### config.mk
export PLATFORM = asap7
export DESIGN_NAME = display_capture
export DESIGN_NICKNAME = d
export VERILOG_FILES = /design/src/rtl/display_capture_pkg.sv /design/src/rtl/display_capture_sync.sv /design/src/rtl/display_capture.sv
export SDC_FILE = /design/constraint.sdc
export NUM_CORES = 2
export LEC_CHECK = 0
export ABC_AREA = 1
export BUFFER_PORTS_ARGS = -buffer_cell BUFx2_ASAP7_75t_R
export CAP_MARGIN = 20
export CELL_PAD_IN_SITES_DETAIL_PLACEMENT = 2
export CELL_PAD_IN_SITES_GLOBAL_PLACEMENT = 2
export CORE_MARGIN = 1
export CORE_UTILIZATION = 25
export CORNER = BC
export CTS_CLUSTER_DIAMETER = 40
export DETAILED_ROUTE_END_ITERATION = 10
export PLACE_DENSITY = 0.58
export SKIP_CTS_REPAIR_TIMING = 1
export SYNTH_ARGS = -nofsm -noshare
export SYNTH_HDL_FRONTEND = slang
export SYNTH_SLANG_ARGS = --single-unit
### constraint.sdc
# times in ps, capacitances in fF
create_clock -name clk -period 4510 [get_ports clk]
set_input_delay 451 -clock clk [delete_from_list [all_inputs] [get_ports clk]]
set_output_delay 451 -clock clk [all_outputs]
set_load 3 [all_outputs]
### src/rtl/display_capture_pkg.sv
// Shared definitions for the LED panel capture path and its driver-side encoder.
//   flush_state_e : flush FSM encoding
//   pix_idx()     : LSB of segment s / channel c inside a packed pixel word
package display_capture_pkg;

  typedef enum logic [1:0] {
    FL_IDLE   = 2'd0,
    FL_STREAM = 2'd1,
    FL_DONE   = 2'd2
  } flush_state_e;

  function automatic int unsigned pix_idx(input int unsigned seg,
                                          input int unsigned ch,
                                          input int unsigned bitdepth);
    return (seg * 3 + ch) * bitdepth;
  endfunction

endpackage

### src/rtl/display_capture_sync.sv
// Brings the panel pins into the clk domain.
//   clk, rst     : system clock, async active-high reset
//   oclk_i/lat_i/oe_i : asynchronous panel strobes (2-flop synchronised)
//   rgb_i, row_i : panel data, delayed to line up with the edge pulses
//   *_rise_o / oe_fall_o : one-clk registered edge pulses
//   rgb_o, row_o : data aligned with the edge pulses
module display_capture_sync #(
  parameter int unsigned DATA_W = 3,
  parameter int unsigned ROW_W  = 3
) (
  input  logic              clk,
  input  logic              rst,
  input  logic              oclk_i,
  input  logic              lat_i,
  input  logic              oe_i,
  input  logic [DATA_W-1:0] rgb_i,
  input  logic [ROW_W-1:0]  row_i,
  output logic              oclk_rise_o,
  output logic              lat_rise_o,
  output logic              oe_fall_o,
  output logic [DATA_W-1:0] rgb_o,
  output logic [ROW_W-1:0]  row_o
);

  // control bits packed as {oe, lat, oclk}
  logic [2:0]        ctl_s1_q, ctl_s2_q, ctl_s3_q;
  logic [DATA_W-1:0] rgb_s1_q, rgb_s2_q, rgb_q;
  logic [ROW_W-1:0]  row_s1_q, row_s2_q, row_q;
  logic              oclk_rise_q, lat_rise_q, oe_fall_q;

  // Synchroniser stages, stage-2 vs stage-3 edge detect, matched data delay
  always_ff @(posedge clk or posedge rst) begin
    if (rst) begin
      ctl_s1_q    <= '0;
      ctl_s2_q    <= '0;
      ctl_s3_q    <= '0;
      rgb_s1_q    <= '0;
      rgb_s2_q    <= '0;
      rgb_q       <= '0;
      row_s1_q    <= '0;
      row_s2_q    <= '0;
      row_q       <= '0;
      oclk_rise_q <= 1'b0;
      lat_rise_q  <= 1'b0;
      oe_fall_q   <= 1'b0;
    end else begin
      ctl_s1_q    <= {oe_i, lat_i, oclk_i};
      ctl_s2_q    <= ctl_s1_q;
      ctl_s3_q    <= ctl_s2_q;
      rgb_s1_q    <= rgb_i;
      rgb_s2_q    <= rgb_s1_q;
      rgb_q       <= rgb_s2_q;
      row_s1_q    <= row_i;
      row_s2_q    <= row_s1_q;
      row_q       <= row_s2_q;
      oclk_rise_q <= ctl_s2_q[0] & ~ctl_s3_q[0];
      lat_rise_q  <= ctl_s2_q[1] & ~ctl_s3_q[1];
      oe_fall_q   <= ~ctl_s2_q[2] & ctl_s3_q[2];
    end
  end

  assign oclk_rise_o = oclk_rise_q;
  assign lat_rise_o  = lat_rise_q;
  assign oe_fall_o   = oe_fall_q;
  assign rgb_o       = rgb_q;
  assign row_o       = row_q;

endmodule

### src/rtl/display_capture.sv
// Receiving end of a latched row/column LED panel: shifts column bits in,
// accumulates per-pixel PWM on-windows for the current row, and on every row
// change streams the recovered intensities of the finished row as writes.
//   clk, rst        : system clock, async active-high reset
//   rgb/oclk/lat/oe/row : panel pins (asynchronous to clk)
//   wr_en/wr_row/wr_column/wr_pixel : pixel write port
//   frame_done      : pulse after the last pixel of the last row
//   overrun         : sticky, row change arrived during a flush
//   misalign        : sticky, latch after a shift count other than columns
module display_capture
  import display_capture_pkg::*;
#(
  parameter int unsigned segments = 1,
  parameter int unsigned rows     = 8,
  parameter int unsigned columns  = 32,
  parameter int unsigned bitdepth = 8
) (
  input  logic                           clk,
  input  logic                           rst,
  input  logic [3*segments-1:0]          rgb,
  input  logic                           oclk,
  input  logic                           lat,
  input  logic                           oe,
  input  logic [$clog2(rows)-1:0]        row,
  output logic                           wr_en,
  output logic [$clog2(rows)-1:0]        wr_row,
  output logic [$clog2(columns)-1:0]     wr_column,
  output logic [bitdepth*3*segments-1:0] wr_pixel,
  output logic                           frame_done,
  output logic                           overrun,
  output logic                           misalign
);

  localparam int unsigned CH_N  = 3 * segments;
  localparam int unsigned PIX_W = bitdepth * CH_N;
  localparam int unsigned ROW_W = $clog2(rows);
  localparam int unsigned COL_W = $clog2(columns);
  localparam int unsigned BIT_W = $clog2(columns + 1);
  localparam logic [bitdepth-1:0] CNT_MAX = '1;

  logic             oclk_rise, lat_rise, oe_fall;
  logic [CH_N-1:0]  rgb_s;
  logic [ROW_W-1:0] row_s;

  display_capture_sync #(
    .DATA_W (CH_N),
    .ROW_W  (ROW_W)
  ) u_sync (
    .clk         (clk),
    .rst         (rst),
    .oclk_i      (oclk),
    .lat_i       (lat),
    .oe_i        (oe),
    .rgb_i       (rgb),
    .row_i       (row),
    .oclk_rise_o (oclk_rise),
    .lat_rise_o  (lat_rise),
    .oe_fall_o   (oe_fall),
    .rgb_o       (rgb_s),
    .row_o       (row_s)
  );

  logic [columns-1:0][CH_N-1:0]  shift_q, latch_q;
  logic [columns-1:0][PIX_W-1:0] cnt_q, cnt_inc_c, snap_q;
  logic [ROW_W-1:0]              cur_row_q, snap_row_q;
  logic [BIT_W-1:0]              bit_cnt_q;
  logic                          misalign_q, overrun_q;
  logic                          row_chg_c;

  flush_state_e     state_q, state_d;
  logic             wr_en_q, wr_en_d;
  logic [ROW_W-1:0] wr_row_q, wr_row_d;
  logic [COL_W-1:0] wr_col_q, wr_col_d, next_col_c;
  logic [PIX_W-1:0] wr_pixel_q, wr_pixel_d;
  logic             frame_done_q, frame_done_d;

  assign row_chg_c  = lat_rise & (row_s != cur_row_q);
  assign next_col_c = wr_col_q + 1'b1;

  // Counters after this cycle's oe fall; a snapshot taken now includes it
  always_comb begin
    cnt_inc_c = cnt_q;
    if (oe_fall) begin
      for (int unsigned c = 0; c < columns; c++) begin
        for (int unsigned s = 0; s < segments; s++) begin
          for (int unsigned ch = 0; ch < 3; ch++) begin
            if (latch_q[c][s*3+ch] &&
                cnt_q[c][pix_idx(s, ch, bitdepth) +: bitdepth] != CNT_MAX) begin
              cnt_inc_c[c][pix_idx(s, ch, bitdepth) +: bitdepth] =
                cnt_q[c][pix_idx(s, ch, bitdepth) +: bitdepth] + 1'b1;
            end
          end
        end
      end
    end
  end

  // Shift / latch / accumulate / snapshot datapath
  always_ff @(posedge clk or posedge rst) begin
    if (rst) begin
      shift_q    <= '0;
      latch_q    <= '0;
      cnt_q      <= '0;
      snap_q     <= '0;
      snap_row_q <= '0;
      cur_row_q  <= '0;
      bit_cnt_q  <= '0;
      misalign_q <= 1'b0;
      overrun_q  <= 1'b0;
    end else begin
      if (oclk_rise) begin
        shift_q <= {rgb_s, shift_q[columns-1:1]};
        if (bit_cnt_q != BIT_W'(columns)) bit_cnt_q <= bit_cnt_q + 1'b1;
      end
      if (lat_rise) begin
        if (bit_cnt_q != BIT_W'(columns)) misalign_q <= 1'b1;
        latch_q   <= shift_q;
        bit_cnt_q <= '0;
        cur_row_q <= row_s;
      end
      if (row_chg_c) begin
        snap_q     <= cnt_inc_c;
        snap_row_q <= cur_row_q;
        cnt_q      <= '0;
        if (state_q != FL_IDLE) overrun_q <= 1'b1;
      end else begin
        cnt_q <= cnt_inc_c;
      end
    end
  end

  // Flush FSM state and registered write-port outputs
  always_ff @(posedge clk or posedge rst) begin
    if (rst) begin
      state_q      <= FL_IDLE;
      wr_en_q      <= 1'b0;
      wr_row_q     <= '0;
      wr_col_q     <= '0;
      wr_pixel_q   <= '0;
      frame_done_q <= 1'b0;
    end else begin
      state_q      <= state_d;
      wr_en_q      <= wr_en_d;
      wr_row_q     <= wr_row_d;
      wr_col_q     <= wr_col_d;
      wr_pixel_q   <= wr_pixel_d;
      frame_done_q <= frame_done_d;
    end
  end

  // Next-state and next-output; a row change always (re)starts at column 0
  always_comb begin
    state_d      = state_q;
    wr_en_d      = 1'b0;
    wr_row_d     = wr_row_q;
    wr_col_d     = wr_col_q;
    wr_pixel_d   = wr_pixel_q;
    frame_done_d = 1'b0;
    case (state_q)
      FL_STREAM: begin
        if (wr_col_q == COL_W'(columns - 1)) begin
          state_d      = FL_DONE;
          frame_done_d = (snap_row_q == ROW_W'(rows - 1));
        end else begin
          wr_en_d    = 1'b1;
          wr_col_d   = next_col_c;
          wr_pixel_d = snap_q[next_col_c];
        end
      end
      FL_DONE: state_d = FL_IDLE;
      default: state_d = FL_IDLE;
    endcase
    if (row_chg_c) begin
      state_d      = FL_STREAM;
      wr_en_d      = 1'b1;
      wr_row_d     = cur_row_q;
      wr_col_d     = '0;
      wr_pixel_d   = cnt_inc_c[0];
      frame_done_d = 1'b0;
    end
  end

  assign wr_en      = wr_en_q;
  assign wr_row     = wr_row_q;
  assign wr_column  = wr_col_q;
  assign wr_pixel   = wr_pixel_q;
  assign frame_done = frame_done_q;
  assign overrun    = overrun_q;
  assign misalign   = misalign_q;

endmodule

==> results.py <==
metrics = {
    "clock_network": {
        "cts_buffers": 106,
        "cts.path.max_buffers": 4,
        "clk_latency_ps": 109,
        "clkTransAtPathRegs_ps": 13,
        "cts_root_buffer": "BUFx16f",
        "htreeDepth": 3,
        "cts_tree": "done",
        "cts.sinks": 1805,
    },
    "sta": {
        "slew_headroom_pct": -86.2,
        "whs_ps": 29.2,
        "slew_viol_final": 159,
        "period_share_pct": 18.2,
        "fin_worst_skew_ps": 16.0,
        "fin_crit_ps": 822,
        "setup_tns_ps": 0,
        "setup_viol": 0,
        "worst_pin_slew_ps": 596,
        "finalHoldViolCount": 0,
        "fmaxAchievable_mhz": 1220,
        "rsz0062_at_grt": "no",
        "fin_ws_ps": 3688,
    },
    "synthesis": {
        "synth.distinct_cells": 37,
        "ys_ff_latch": 1805,
        "avgSynthCellArea_um2": 0.147,
        "ys_warn_count": 1,
        "ys_seq_area_share_pct": 47.6,
        "yosysTopAreaCell": "DFFASRHQNx1",
        "syn_area_mm2": 0.00144,
        "syn_inst": 9771,
        "synth.top_cell.area_share_pct": 47.6,
        "async_flop_share_pct": 100,
        "synth_flop_cell": "DFFASRHQNx1",
        "synthTopCellsByArea": "DFFASRHQNx1, NOR2x1, AOI21x1",
    },
    "power_and_ir_drop": {
        "powerDensity_mw_per_mm2": 1160,
        "p_leak_nw": 729,
        "peakVddDrop_v": 0.000642,
    },
    "floorplanning": {
        "ioPinCount": 47,
        "fp.dieW_um": 77.8,
        "rows": 280,
        "dieArea_mm2": 0.00605,
        "fp.dieH_um": 77.8,
        "start_util_pct": 25.1,
        "coreArea_mm2": 0.00573,
    },
    "placement": {
        "gp_congestion": 0.548,
        "pre_cts_ws_ps": 3656,
        "hpwlAfterDp_um": 24300,
        "port_buffers": 46,
        "placed_area_mm2": 0.00152,
        "dp.cells": 12200,
    },
    "grt": {
        "m4_usage_pct": 0.976,
        "busiest_layer": "M2",
        "track_usage_pct": 6.93,
        "use_m3_pct": 15.0,
        "overflow": 0,
        "m2_usage_pct": 16.9,
        "grt_pass1_vias": 86700,
        "grt_pass1_wl_um": 53300,
        "grt_max_degree": 123,
    },
    "routing": {
        "m3_length_um": 18300,
        "wl_per_cell_um": 2.86,
        "wl_m2_um": 15500,
        "drc_errors": 0,
        "vias": 89500,
        "wl_um": 35600,
        "ant_nets": 0,
        "via_per_inst": 7.20,
        "dr_wl_m4_um": 1410,
        "dr.pass1.iters": 4,
        "drt_iter0_markers": 1500,
    },
    "critical_path": {
        "path_cells": "BUFx2 > INVx3 > BUFx3 > BUFx6f > BUFx16f > BUFx6f > BUFx6f > BUFx16f > BUFx16f",
        "worst_ep_arrival_time_ps": 941,
        "cp-start-kind": "input pin",
        "critPathTopFamily": "buffers and inverters",
        "path_max_fanout": 77,
        "worst_path_largest_cell_delay_ps": 52,
        "required_ps": 4629,
        "end_kind": "asynchronous set/reset pin",
        "crit_path_top_delay_cell": "BUFx3",
        "path_class": "in -> async",
        "critical_path_buf_inv_count": 9,
    },
    "cells_and_area": {
        "diodes": 0,
        "final_cell_mix": "NOR2x1, DFFASRHQNx1, TIEHIx1",
        "drive_gt1_share_pct": 16.1,
        "final_common_cell": "NOR2x1",
        "nets": 11400,
        "area_delta_synth_final_pct": 10.1,
        "stdcell_area_mm2": 0.00158,
        "layoutNonFillerInstCount": 12400,
    },
    "run_status": {
        "violations": "max-slew violations",
        "outcome": "complete, but fails checks",
    },
    "min_path": {
        "hp-class": "reg -> reg",
    },
    "flow_run": {
        "maxCapViolCount": 0,
    },
}
## synth_stat cells, drive strengths merged (33+ instances only)
library cell,count
OA21,159
BUF,492
AO21,508
OAI22,33
XNOR2,123
NOR2,2086
OR4,109
AOI21,996
DFFASRHQN,1805
AND4,60
NAND2,447
XOR2,229
INV,819
AOI22,56
AND3,203
AND2,870
OR2,71
OAI21,461
NOR3,198
## area by class of cell
cell class | count | area (um2)
Tap cell | 983 | 28.7
Sequential cell | 1805 | 684
Clock buffer | 162 | 55.2
Tie cell | 1805 | 79.0
Fill cell | 28500 | 4150
Clock inverter | 32 | 3.53
Timing Repair Buffer | 172 | 18.2
Inverter | 819 | 36.2
Multi-Input combinational cell | 6654 | 678
## worst register-to-register path, delay by kind of cell (launching register included)
family,cells,stage delay [ps]
AOI/OAI and AO/OA,2,64
buffers and inverters,5,539
DFF,1,42
and+or+nand+nor,1,80
## final timing paths
path | start | slack [ps] | cells past startpoint | to
max reg2reg | u_sync.lat_rise_o | 3761 | 8 | snap_q[707]
min | u_sync.rgb_s1_q[1] | 29 | 1 | u_sync.rgb_s2_q[1]
min reg2reg | u_sync.rgb_s1_q[1] | 29 | 1 | u_sync.rgb_s2_q[1]
min in group asynchronous | rst | 366 | 2 | shift_q[82]
max | rst | 3688 | 9 | shift_q[52]
max in group clk | u_sync.lat_rise_o | 3761 | 8 | snap_q[707]
## power by group
| part | internal [mW] | switching, mW |
|---|---|---|
| registers | 0.524 | 0.0639 |
| clock network | 0.369 | 0.232 |
| logic | 0.227 | 0.421 |
| total | 1.12 | 0.718 |
## per-layer routing
layer  vias up  share of wire (%)
M7           -                  0
M6           0                  0
M5           0               0.99
M4         216                4.0
M3        1968                 52
M2       54700                 44
M1       32600                  -
## kinds of logic after synthesis
group	share of synthesized area, %
flops	47.6
simple gates	26.2
xor+xnor	3.93
compound gates	17.1
other cells	0.00304
buf+inv	5.22
## metrics by stage
step | total power, mW | util [%]
after global placement | 1.25 | 26.6
after detailed placement | 1.25 | 26.6
final | 1.84 | 27.6
after CTS | 1.86 | 27.6
after global routing | 1.91 | 27.6
after floorplan | 1.16 | -
## registers in the layout, summed over array words and instances, names as in the netlist, 5 cells and up
register	flops
cnt_q	768
snap_q	768
latch_q	96
shift_q	96
wr_pixel	24
bit_cnt_q	6
wr_column	5
No activity file was read; power rests on OpenSTA's default activity.
